==> src/rtl/vector_pls_bus_master.sv <==
// vector_pls_bus_master: serializes full-width vector loads/stores into narrow bus beats
// Optional macro VECTOR_PLS_BUS_SKIP_EMPTY_EN: skip store beats whose byte enables are all zero
module vector_pls_bus_master #(
    parameter int NUM_ELEMS = 8,
    parameter int ELEM_SIZE = 16,
    parameter int BUS_BITS = 32,
    parameter int ADDR_W = 16,
    localparam int VEC_BITS = NUM_ELEMS * ELEM_SIZE,
    localparam int BEATS = VEC_BITS / BUS_BITS,
    localparam int BUS_BE = BUS_BITS / 8,
    localparam int KW = BEATS > 1 ? $clog2(BEATS) : 1
) (
    input  logic                  clk,
    input  logic                  reset,
    input  logic                  req_valid,
    output logic                  req_ready,
    input  logic                  req_we,
    input  logic [ADDR_W-1:0]     req_addr,
    input  logic [VEC_BITS-1:0]   req_wdata,
    input  logic [VEC_BITS/8-1:0] req_byteen,
    output logic                  rsp_valid,
    output logic [VEC_BITS-1:0]   rsp_rdata,
    output logic                  bus_cmd_valid,
    input  logic                  bus_cmd_ready,
    output logic                  bus_cmd_we,
    output logic [ADDR_W-1:0]     bus_cmd_addr,
    output logic [BUS_BITS-1:0]   bus_cmd_wdata,
    output logic [BUS_BE-1:0]     bus_cmd_byteen,
    input  logic                  bus_rsp_valid,
    input  logic [BUS_BITS-1:0]   bus_rsp_rdata
);
    typedef enum logic [1:0] {IDLE, CMD, RSP, DONE} state_t;
    state_t state;
    logic [KW-1:0] k;
    logic [KW-1:0] slot;
    logic we_r;
    logic [ADDR_W-1:0] addr_r;
    logic [BEATS-1:0][BUS_BITS-1:0] wdata_r;
    logic [BEATS-1:0][BUS_BITS-1:0] rdata_r;
    logic [BEATS-1:0][BUS_BE-1:0] be_r;
    logic [KW:0] nxt_first;
    logic [KW:0] nxt_after;
    logic last;
    assign last = k == KW'(BEATS - 1);
    assign slot = KW'(BEATS - 1) - k;
`ifdef VECTOR_PLS_BUS_SKIP_EMPTY_EN
    logic [BEATS-1:0][BUS_BE-1:0] req_be;
    assign req_be = req_byteen;
    function automatic logic [KW:0] nxt(input logic [BEATS-1:0][BUS_BE-1:0] be, input int from);
        nxt = '0;
        for (int j = BEATS - 1; j >= 0; j--)
            if (j >= from && |be[KW'(BEATS - 1 - j)]) nxt = {1'b1, KW'(j)};
    endfunction
    assign nxt_first = req_we ? nxt(req_be, 0) : {1'b1, {KW{1'b0}}};
    assign nxt_after = nxt(be_r, int'(k) + 1);
`else
    assign nxt_first = {1'b1, {KW{1'b0}}};
    assign nxt_after = {~last, k + 1'b1};
`endif
    assign rsp_rdata = rdata_r;
    assign bus_cmd_we = bus_cmd_valid & we_r;
    assign bus_cmd_addr = bus_cmd_valid ? addr_r + ADDR_W'(k) : '0;
    assign bus_cmd_wdata = bus_cmd_we ? wdata_r[slot] : '0;
    assign bus_cmd_byteen = bus_cmd_valid ? (we_r ? be_r[slot] : '1) : '0;
    // request FSM: capture, walk beats, collect read data, pulse completion
    always_ff @(posedge clk or posedge reset) begin
        if (reset) begin
            state <= IDLE;
            k <= '0;
            we_r <= 1'b0;
            addr_r <= '0;
            wdata_r <= '0;
            be_r <= '0;
            rdata_r <= '0;
            req_ready <= 1'b1;
            rsp_valid <= 1'b0;
            bus_cmd_valid <= 1'b0;
        end else begin
            case (state)
                IDLE: if (req_valid && req_ready) begin
                    we_r <= req_we;
                    addr_r <= req_addr;
                    wdata_r <= req_wdata;
                    be_r <= req_byteen;
                    req_ready <= 1'b0;
                    if (!req_we) rdata_r <= '0;
                    k <= nxt_first[KW-1:0];
                    if (nxt_first[KW]) begin
                        state <= CMD;
                        bus_cmd_valid <= 1'b1;
                    end else begin
                        state <= DONE;
                        rsp_valid <= 1'b1;
                    end
                end
                CMD: if (bus_cmd_ready) begin
                    if (!we_r) begin
                        state <= RSP;
                        bus_cmd_valid <= 1'b0;
                    end else if (nxt_after[KW]) begin
                        k <= nxt_after[KW-1:0];
                    end else begin
                        state <= DONE;
                        bus_cmd_valid <= 1'b0;
                        rsp_valid <= 1'b1;
                    end
                end
                RSP: if (bus_rsp_valid) begin
                    rdata_r[slot] <= bus_rsp_rdata;
                    if (last) begin
                        state <= DONE;
                        rsp_valid <= 1'b1;
                    end else begin
                        k <= k + 1'b1;
                        state <= CMD;
                        bus_cmd_valid <= 1'b1;
                    end
                end
                DONE: begin
                    state <= IDLE;
                    k <= '0;
                    rsp_valid <= 1'b0;
                    req_ready <= 1'b1;
                end
                default: state <= IDLE;
            endcase
        end
    end
endmodule

==> config.mk <==
export PLATFORM = ihp-sg13g2
export DESIGN_NAME = vector_pls_bus_master
export DESIGN_NICKNAME = d
export VERILOG_FILES = /design/src/rtl/vector_pls_bus_master.sv
export SDC_FILE = /design/constraint.sdc
export NUM_CORES = 1
export LEC_CHECK = 0
export ABC_AREA = 0
export ABC_CLOCK_PERIOD_IN_PS = 6800
export BUFFER_PORTS_ARGS = -buffer_cell sg13g2_buf_4
export CAP_MARGIN = 20
export CORE_ASPECT_RATIO = 1.1
export CORE_UTILIZATION = 38
export CTS_CLUSTER_SIZE = 8
export DETAILED_ROUTE_END_ITERATION = 7
export GPL_ROUTABILITY_DRIVEN = 0
export MAX_ROUTING_LAYER = Metal4
export PLACE_DENSITY = 0.67
export SYNTH_ARGS = -nofsm -noshare
export SYNTH_HDL_FRONTEND = slang
export SYNTH_SLANG_ARGS = --single-unit
==> constraint.sdc <==
create_clock -name clk -period 6.8 [get_ports clk]
set_clock_uncertainty 0.1 [all_clocks]
set_input_delay 0.68 -clock clk [delete_from_list [all_inputs] [get_ports clk]]
set_output_delay 0.68 -clock clk [all_outputs]
set_load 0.05 [all_outputs]
After elaboration in Yosys (flattened, before gate mapping)
Index checks and enable logic that the tools add are counted.

operators by class
  $lt $le $gt $ge = 2
  equality and inequality tests = 11
  mux-type cells = 42
  bitwise logic cells = 2
  reduce and logical (&&, ||, !) cells = 13
  add/sub/neg operators = 3

operators by type and width
  cell                                                                  count
  128-bit two-way mux                                                   3
  128-bit one-hot mux with 2 select lines                               1
  128-bit bitwise mux                                                   1
  32-bit two-way mux                                                    3
  32-bit binary-select mux with 2-bit select                            1
  32-bit demux with 2-bit select                                        1
  2-bit two-way mux                                                     11
  16-bit by 2-bit adder with 16-bit output                              1
  16-bit two-way mux                                                    1
  2-bit one-hot mux with 4 select lines                                 2
  4-bit AND reduction                                                   4
  4-bit two-way mux                                                     3
  2-bit inequality test, second input constant                          6
  1-bit two-way mux                                                     11
  4-bit binary-select mux with 2-bit select                             1
  2-bit equality test, second input constant                            3
  1-bit one-hot mux with 3 select lines                                 2
  6-bit AND reduction                                                   1
  2-bit AND reduction                                                   2
  2-bit nonzero test                                                    2
  2-bit by 3-bit < comparator with 1-bit output, second input constant  1
  3-bit inequality test, second input constant                          1
  3-bit nonzero test                                                    1
  2-bit by 1-bit adder with 2-bit output, second input constant         1
  other kinds (8)                                                       9

storage, ports and cells
  flip-flop bits (word level) = 296
  input port bits = 198
  logic and storage cells = 92

Logic depth before layout (Yosys ltp)
Gate-level depths: netlist of run 1.

  depth in word-level cells = 8
  mapped depth = 8
  mapped depth without buffers = 4

Worst setup path after synthesis of run 1
No wires, ideal clock.

  path type = reg2out
  from = register bus_cmd_valid
  to = output port bus_cmd_addr[3]
  slack = 4.923 ns
  path buffers = 2
  cell stages (with the launch flop) = 5
  arrival time = 1.097 ns
  cells stage by stage = dfrbpq_1 inv_1 buf_1 buf_1 a21oi_1

between the ends
  longest elaborated chain between the ends = 1

RTL lines
  element                 line  RTL
  from (decl)             23    output logic bus_cmd_valid,
  from (signal assigned)  77    bus_cmd_valid <= 1'b0;
  from (signal assigned)  90    bus_cmd_valid <= 1'b1;
  from (signal assigned)  99    bus_cmd_valid <= 1'b0;
  16-bit two-way mux      62    assign bus_cmd_addr = bus_cmd_valid ? addr_r + ADDR_W'(k) : '0;
  to (decl)               26    output logic [ADDR_W-1:0] bus_cmd_addr,

Every way passes these cells.

Worst setup path after layout of run 1
  from = register k[0]
  to = output port bus_cmd_wdata[18]

between the ends
  longest elaborated chain between the ends = 4

RTL lines
  element                                     line  RTL
  from (decl)                                 34    logic [KW-1:0] k;
  from (signal assigned)                      87    k <= nxt_first[KW-1:0];
  from (signal assigned)                      101   k <= nxt_after[KW-1:0];
  from (signal assigned)                      114   k <= k + 1'b1;
  2-bit subtractor                            45    assign slot = KW'(BEATS - 1) - k;
  32-bit binary-select mux with 2-bit select  63    assign bus_cmd_wdata = bus_cmd_we ? wdata_r[slot] : '0;
  32-bit two-way mux (not written as such)    63
  32-bit two-way mux                          63
  to (decl)                                   27    output logic [BUS_BITS-1:0] bus_cmd_wdata,

Every way passes these cells. The select of a mux whose other input is x is not followed.

==> results of run 1 <==
## cells in the final DEF (no fill, tap or decap)
cell type  count
nor3_2         1
xnor2_1        3
mux4_1        36
o21ai_1       18
nand2_1       12
nand3_1        4
or3_1          2
nand2b_2       1
buf_4        381
nor2_2         3
a22oi_1        1
dfrbpq_1     296
mux2_1       167
inv_1         12
buf_16        40
or2_1          3
nand4_1        2
buf_8          9
nand3b_1       3
a21o_1       130
buf_1        136
xor2_1         1
nor2_1        20
nor2b_1       38
a21oi_2        1
nor3_1         9
nand2b_1       4
and2_1       140
a21oi_1       14
nor4_1         3
nand2_2        3
## cells by family (layout without fill, tap and decap cells)
group,count (synthesis),in the layout,synth area share (%)
flops,296,296,59.80
simple gates,248,248,9.248
mux,203,203,18.15
compound gates,164,164,8.111
buf+inv,82,578,4.452
xor+xnor,4,4,0.2394
## flip-flops by register name, indices dropped and copies added (netlist names)
signal and flops:
rsp_valid 1, req_ready 1, be_r 16, wdata_r 128, state 2, rsp_rdata 128
we_r 1, bus_cmd_valid 1, k 2, addr_r 16
## per-stage QoR
step | std cells | power (mW) | util (%) | instance area [um^2]
4_1_cts | 1493 | 7.585 | 50.67 | 31780
3_3_place_gp | 1444 | 6.102 | 47.44 | 29750
3_5_place_dp | 1444 | 6.124 | 47.44 | 29750
6_report | 1493 | 7.544 | 50.67 | 31780
2_1_floorplan | 997 | 5.328 | - | 24250
5_1_grt | 1493 | 7.821 | 50.67 | 31780
## worst reg2reg max path, stage delays in order (launching register included)
cell,delay [ps]
dfrbpq_1,240
nand2b_2,170
nor3_1,460
buf_1,300
buf_1,240
buf_1,260
buf_1,240
buf_1,260
mux2_1,210
## worst paths after layout
kind	from	to	cells past startpoint
worst max-delay path	k[0]	bus_cmd_wdata[18]	7
worst min-delay path	rsp_rdata[95]	rsp_rdata[95]	1
worst max register to register	state[1]	wdata_r[41]	8
worst min register to register	rsp_rdata[95]	rsp_rdata[95]	1
max in group asynchronous	reset	addr_r[6]	9
min in group asynchronous	reset	rsp_rdata[23]	2
## cell type report
type                       count  area share (%)
clock buffer                  49           6.377
timing repair buffer         517           20.51
sequential                   296           45.63
inverter                      12          0.2055
multi-input combinational    619           27.28
## per-layer routing
layer   wire [um]  vias to the layer above  global-route usage [%]
Metal1          -                     4754                       -
Metal2      27020                     4358                   19.42
Metal3      29180                       41                   16.25
Metal4        249                        0                       0
Metal5          0                        -                       -
## where the power goes
part	internal [mW]	total, mW	switching (mW)
logic	1.19	2.44	1.25
clock network	0.949	1.45	0.503
registers	3.35	3.65	0.301
==> impl_results.md, run 1 <==
- Post-CTS Setup Repair Bufs: 0
- Cell-by-cell trace of the critical path: buf_1 > buf_1 > buf_1 > buf_1 > mux4_1 > nor2b_1 > buf_4
- CTS Hold Bufs: 0
- # fillers: 3322
- GRT Util Overall: 12.27%
- Die height: 299.9 um
- Syn Area/Cell: 24.32 um^2
- Cells after Synth: 997
- Dpl ws: 3755 ps
- Count of state elements after synthesis: 296
- Final setup margin: 3556 ps
- Clock transition at path regs: 30 ps
- Post-synthesis cell area: 24250 um^2
- Final Net Count: 1690
- Area Overhead vs Synth: 31.05%
- Tmin final: 3244 ps
- Die Width: 275.9 um
- Layout cell share with drive strength beyond 1: 29.40%
- Count of final hold-check violations: 0
- Startpoint types: register
- Residual DRC count: 0
- Outcome: finished, final reports clean
- Maximum single-stage delay on the critical path: 420 ps
- Syn_nets: 1195
- Cts repair resizes: 0
- Top_reg_cell synth: dfrbpq_1
- Root Buffer: buf_8
- WL/cell: 37.81 um
- Post-synth top cells: dfrbpq_1 (296), mux2_1 (167), and2_1 (140)
- Final setup vio count: 0
- Type of the worst setup path: register to output pin
- CP max stage cell: buf_1
- Total number of clock tree sinks: 296
- Iter 0 DRT Violations: 351
- Unrepaired setup endpoints after global routing: no
- Worst Path Buf+Inv: 5
- Vias per std cell: 6.131
- Effective utilization at floorplan: 38.66%
- Die area: 82740 um^2
- CTS Buf Count: 46
- Worst EP arrival: 2460 ps
- Leak: 2222 nW
- Setup total negative slack: 0 ps
- Sequential-to-total area share from yosys stat: 59.80%
- CP top delay family: buffers and inverters
- Yosys top cell by area: dfrbpq_1
- Total gr overflow: 0
- DRT Wirelength: 56450 um
- Area occupied by registers: 14500 um^2
- Area of the multi-input gates: 8669 um^2
- IO buf count: 381
- Max-fanout violation count: 0
- Yosys top cell area share: 59.80%
- Clk Latency, worst-skew pair: 310 ps
- Largest net degree at the start of global routing: 9
- TritonCTS clock tree: done
- Crit share post-route: 47.70%
- Max clock buf depth: 3
- Count leader, synth: dfrbpq_1
- H-tree Lvls: 3
- Tightest Pin Transition: 576.2 ps
- Reg2Reg Setup Slack: 4200 ps
- Crit end category: output pin
- DRT Pass-1 Iters: 4
- Routed Antenna Nets: 0
- CORE AREA: 62720 um^2
- I/O pin cnt: 382
- Max cap viols: 0
- Critical path peak fanout: 8
- Vias in the first global route: 10530
- Yosys cell types: 31
- First-pass GRT wire length: 83480 um
- Site Rows: 69
- Area contributors post-synth: dfrbpq_1 (60%), mux2_1 (12%), a21o_1 (6.8%), mux4_1 (5.7%), and2_1 (5.2%)
- DP Wirelength: 45760 um
- Critical path's most frequent cell: buf_1
- PD cells: 237.4 nW/um^2
- Tapcell Cnt: 0
- Worst vdd ir: 2.319 mV
- Hold WC Path Type: register to register
- Max-slew violations: 0
- Slew HR: 77.02%
- Initial antenna violation count: 0
- Hold WS: 209.0 ps
- Data required, critical path: 6020 ps
- Antenna diode count: 0
- Fmax: 308.3 MHz
- Total number of vias: 9153
- Synth warn: 1
(Power assumes the default switching activity.)
==> run 2, diff against run 1 <==
- ABC_CLOCK_PERIOD_IN_PS: 6800 -> 3000
- clock period: 6.8 -> 3 ns (I/O delays scaled with it)
==> impl_results.md, run 2 (synthesis results as in run 1) <==
- Sequential power share: 48.3%
- Max-fanout violation count: 0
- R2r startpoint: k[1]
- Max-slew violations: 0
- CORE AREA: 62720 um^2
- Type of the worst setup path: register to output pin
- Fmax: 427.8 MHz
- Residual DRC count: 0
- Tightest Pin Transition: 439.7 ps
- Effective utilization at floorplan: 38.66%
- Critical path's most frequent cell: buf_1
- Vias in the first global route: 10490
- Clock power share: 19.3%
- Iter 0 DRT Violations: 383
- Routed Antenna Nets: 0
- DRT Wirelength: 56610 um
- Max cap viols: 0
- Commonest non-fill, non-tap cell in the layout: buf_4
- Largest net degree at the start of global routing: 9
- Die height: 299.9 um
- CP top delay family: buffers and inverters
- Area occupied by registers: 14500 um^2
- Cts repair resizes: 0
- Worst Path Buf+Inv: 4
- Clk Latency, worst-skew pair: 300 ps
- DRT Pass-1 Iters: 4
- R2r endpoint: rsp_rdata[21]
- Sw Pwr: 4.658 mW
- H-tree Lvls: 3
- Reg2Reg Setup Slack: 1170 ps
- Worst EP arrival: 1940 ps
- R2R cell count: 8
- Tapcell Cnt: 0
- Slew HR: 82.46%
- Dpl cells: 1453
- Die area: 82740 um^2
- Data required, critical path: 2600 ps
- # fillers: 3267
- Total number of vias: 9164
- GRT Util Overall: 12.36%
- Area Overhead vs Synth: 31.43%
- CP max stage cell: buf_1
- I/O pin cnt: 382
- Min-Delay Path Depth: 3
- Tmin final: 2338 ps
- Endpoint, Worst Hold: addr_r[12]
- Combinational Power Share: 32.5%
- Tot Pwr: 17.11 mW
- Site Rows: 69
- Commonest non-fill, non-tap cells in the layout: buf_4 (381), dfrbpq_1 (296), mux2_1 (167)
- Max clock buf depth: 3
- Final Net Count: 1699
- Hold WC Path Type: input port to register
- Int Pwr: 12.45 mW
- Critical path peak fanout: 8
- Setup total negative slack: 0 ps
- Layout cell share with drive strength beyond 1: 30.09%
- Vias per std cell: 6.101
- Unrepaired setup endpoints after global routing: no
- Post-CTS Setup Repair Bufs: 0
- Area of the multi-input gates: 8669 um^2
- Initial antenna violation count: 0
- Crit share post-route: 77.92%
- Antenna diode count: 0
- TritonCTS clock tree: done
- Total gr overflow: 0
- WL/cell: 37.69 um
- CTS Buf Count: 46
- Die Width: 275.9 um
- Final setup vio count: 0
- Count of final hold-check violations: 0
- Startpoint types: register
- IO buf count: 381
- Leak: 2228 nW
- CTS Hold Bufs: 0
- Cell-by-cell trace of the critical path: buf_2 > buf_1 > buf_1 > mux4_1 > nor2b_1 > buf_4
- Root Buffer: buf_8
- PD cells: 537.0 nW/um^2
- DP Wirelength: 46060 um
- Non-Filler Instances: 1502
- Clock transition at path regs: 30 ps
- Total number of clock tree sinks: 296
- Sw frac: 27.22%
- Outcome: finished, final reports clean
- Worst vdd ir: 15.21 mV
- Crit end category: output pin
- Worst Hold Launch: req_addr[12]
- Maximum single-stage delay on the critical path: 320 ps
- First-pass GRT wire length: 83990 um
-- run 2: cell types whose count changed in the layout (fill, tap and decap cells not counted) --
cell and change:
inv_1 -1, buf_2 +12, inv_4 +1, buf_1 -3
-- run 2: worst max path at each step --
stage / slack (ps) / to / depth (start not counted) / startpoint
after floorplan: 1100 / addr_r[0] / 1 / reset
after global placement: 1010 / bus_cmd_wdata[27] / 6 / k[0]
after detailed placement: 970 / bus_cmd_wdata[27] / 6 / k[0]
after CTS: 630 / bus_cmd_wdata[27] / 6 / k[0]
after global routing: 500 / bus_cmd_wdata[27] / 6 / k[0]
final: 660 / bus_cmd_wdata[27] / 6 / k[0]
-- run 2: routing by layer --
| layer | track usage (%) | part of all wire [%] | wire length [um] | vias to the layer above |
|---|---|---|---|---|
| Metal4 | 0.07345 | 0.95 | 540 | 0 |
| Metal2 | 19.84 | 48 | 27220 | 4327 |
| Metal3 | 16.11 | 51 | 28850 | 61 |
| Metal5 | - | 0 | 0 | - |
| Metal1 | - | - | - | 4776 |
-- run 2: cell type report --
cell class | count | share of cell area (%)
timing repair buffer | 526 | 20.72
sequential | 296 | 45.50
inverter | 12 | 0.2220
clock buffer | 49 | 6.359
multi-input combinational | 619 | 27.20
-- run 2: worst min-delay path, stage by stage --
cell     delay (ps)
buf_4            60
nand2_1          40
o21ai_1          40
-- run 2: power groups by stage --
| stage | clock (mW) | combinational, mW | sequential [mW] |
|---|---|---|---|
| floorplan | 0 | 3.08 | 8.90 |
| global placement | 0 | 5.53 | 8.30 |
| detailed placement | 0 | 5.58 | 8.30 |
| CTS | 3.33 | 5.60 | 8.27 |
| global route | 3.48 | 5.88 | 8.40 |
| finish | 3.30 | 5.56 | 8.26 |
-- run 2: stage by stage --
stage	cell area, um^2	setup slack [ps]	hold slack, ps	utilization, %
6_report	31870	662.3	62.81	50.81
5_1_grt	31870	498.2	25.33	50.81
4_1_cts	31870	627.2	31.63	50.81
3_5_place_dp	29850	973.6	204.0	47.58
3_3_place_gp	29850	1014	200.9	47.58
2_1_floorplan	24250	1100	198.5	-
==> run 3, diff against run 2 <==
- ABC_CLOCK_PERIOD_IN_PS: 3000 -> 1900
- PLACE_DENSITY: 0.67 -> 0.7
- clock period: 3 -> 1.9 ns (I/O delays scaled with it)
==> impl_results.md, run 3 (synthesis results as in run 1) <==
- Outcome: finished, final reports clean
- Worst Hold Launch: bus_rsp_valid
- Total gr overflow: 0
- Clock transition at path regs: 30 ps
- Max cap viols: 0
- Setup total negative slack: 0 ps
- IO buf count: 381
- Cell-by-cell trace of the critical path: and2_1 > a21oi_2 > buf_1 > nor4_1 > mux2_1 > buf_4
- Final core occ: 56.40%
- WL Metal4: 1149 um
- CORE AREA: 62720 um^2
- DRT Pass-1 Iters: 4
- Metal2 WL: 32890 um
- Area of the multi-input gates: 8675 um^2
- DRT Wirelength: 63510 um
- Routed Antenna Nets: 0
- Max-fanout violation count: 0
- Site Rows: 69
- Worst EP arrival: 1470 ps
- Slew HR: 86.28%
- Fmax: 569.1 MHz
- Initial antenna violation count: 0
- Leak: 2096 nW
- Count of final hold-check violations: 0
- Area occupied by registers: 14500 um^2
- Max clock buf depth: 3
- R2r endpoint: rsp_rdata[103]
- Tightest Pin Transition: 344.0 ps
- I/O pin cnt: 382
- Non-Filler Instances: 1728
- Residual DRC count: 0
- Maximum single-stage delay on the critical path: 240 ps
- Crit share post-route: 92.48%
- TritonCTS clock tree: done
- Antenna diode count: 0
- Data required, critical path: 1610 ps
- Effective utilization at floorplan: 38.66%
- Type of the worst setup path: register to output pin
- WL/cell: 36.75 um
- First-pass GRT wire length: 93320 um
- R2r startpoint: state[1]
- CP max stage cell: nor4_1
- Final Net Count: 1925
- Dpl cells: 1483
- Total number of clock tree sinks: 296
- Tmin final: 1757 ps
- Crit end category: output pin
- Area Overhead vs Synth: 45.89%
- PD cells: 779.9 nW/um^2
- H-tree Lvls: 3
- Reg2Reg Setup Slack: 300 ps
- Min-Delay Path Depth: 3
- Critical path peak fanout: 8
- R2R cell count: 6
- Unrepaired setup endpoints after global routing: no
- CTS Buf Count: 46
- Die area: 82740 um^2
- Startpoint types: register
- Root Buffer: buf_8
- Largest net degree at the start of global routing: 9
- Metal3 WL post-DR: 29460 um
- GRT Util Overall: 13.72%
- Commonest non-fill, non-tap cells in the layout: buf_4 (385), dfrbpq_1 (295), dlygate4sd3_1 (194)
- Post-DP Area: 30130 um^2
- Iter 0 DRT Violations: 574
- Endpoint, Worst Hold: state[1]
- Die height: 299.9 um
- Commonest non-fill, non-tap cell in the layout: buf_4
- Final setup vio count: 0
- Vias in the first global route: 11540
- Layout cell share with drive strength beyond 1: 26.91%
- Die Width: 275.9 um
- Worst Path Buf+Inv: 2
- Vias per std cell: 6.065
- Tapcell Cnt: 0
- Hold WC Path Type: input port to register
- Clk Latency, worst-skew pair: 310 ps
- Total number of vias: 10480
- DP Wirelength: 46440 um
- CP top delay family: simple AND/OR/NAND/NOR gates
- Max-slew violations: 0
- Final Cell Area: 35380 um^2
- Worst vdd ir: 36.02 mV
- # fillers: 2971
## run 3: cell type report
type	count	share of cell area, %
sequential	296	40.99
timing repair buffer	752	28.56
multi-input combinational	619	24.52
clock buffer	49	5.729
inverter	12	0.2000
## run 3: worst max path at each step
stage | endpoint | cells after the start | start
floorplan | addr_r[0] | 1 | reset
global placement | bus_cmd_wdata[9] | 6 | k[0]
detailed placement | bus_cmd_wdata[9] | 6 | k[0]
CTS | bus_cmd_wdata[18] | 5 | k[1]
global route | bus_cmd_addr[14] | 5 | addr_r[4]
finish | bus_cmd_addr[14] | 6 | k[0]
## run 3: where the power goes
part	switching (mW)	internal, mW
Combinational	4.69	4.56
Clock	1.82	3.40
Sequential	1.14	12.0
Total	7.65	19.9
## run 3: what timing repair did
item / CTS / global route
endpoints found under the hold margin: 257 / 3
setup buffers: 0 / 2
endpoints found under the setup margin: 11 / 29
hold buffers: 192 / 2
pin swaps: 0 / 1
resized for setup: 4 / 8
## run 3: tightest hold or removal path: stages
cell and delay (ps):
buf_4 80, a21oi_1 60, mux2_1 110
## run 3: per-layer routing
layer   up-vias  part of all wire, %  global-route usage (%)
Metal4        0                  1.8                  0.1994
Metal2     5103                   52                   24.13
Metal5        -                    0                       -
Metal1     5224                    -                       -
Metal3      153                   46                   16.15
## run 3: stage by stage
step / power (mW) / setup WS [ps] / hold slack, ps
3_5_place_dp: 21.98 / 289.0 / 204.0
2_1_floorplan: 18.93 / 110.2 / 185.6
6_report: 27.59 / 142.9 / 65.46
5_1_grt: 28.52 / 7.816 / 29.13
4_1_cts: 27.48 / 14.63 / 1.550
3_3_place_gp: 21.86 / 313.2 / 201.2
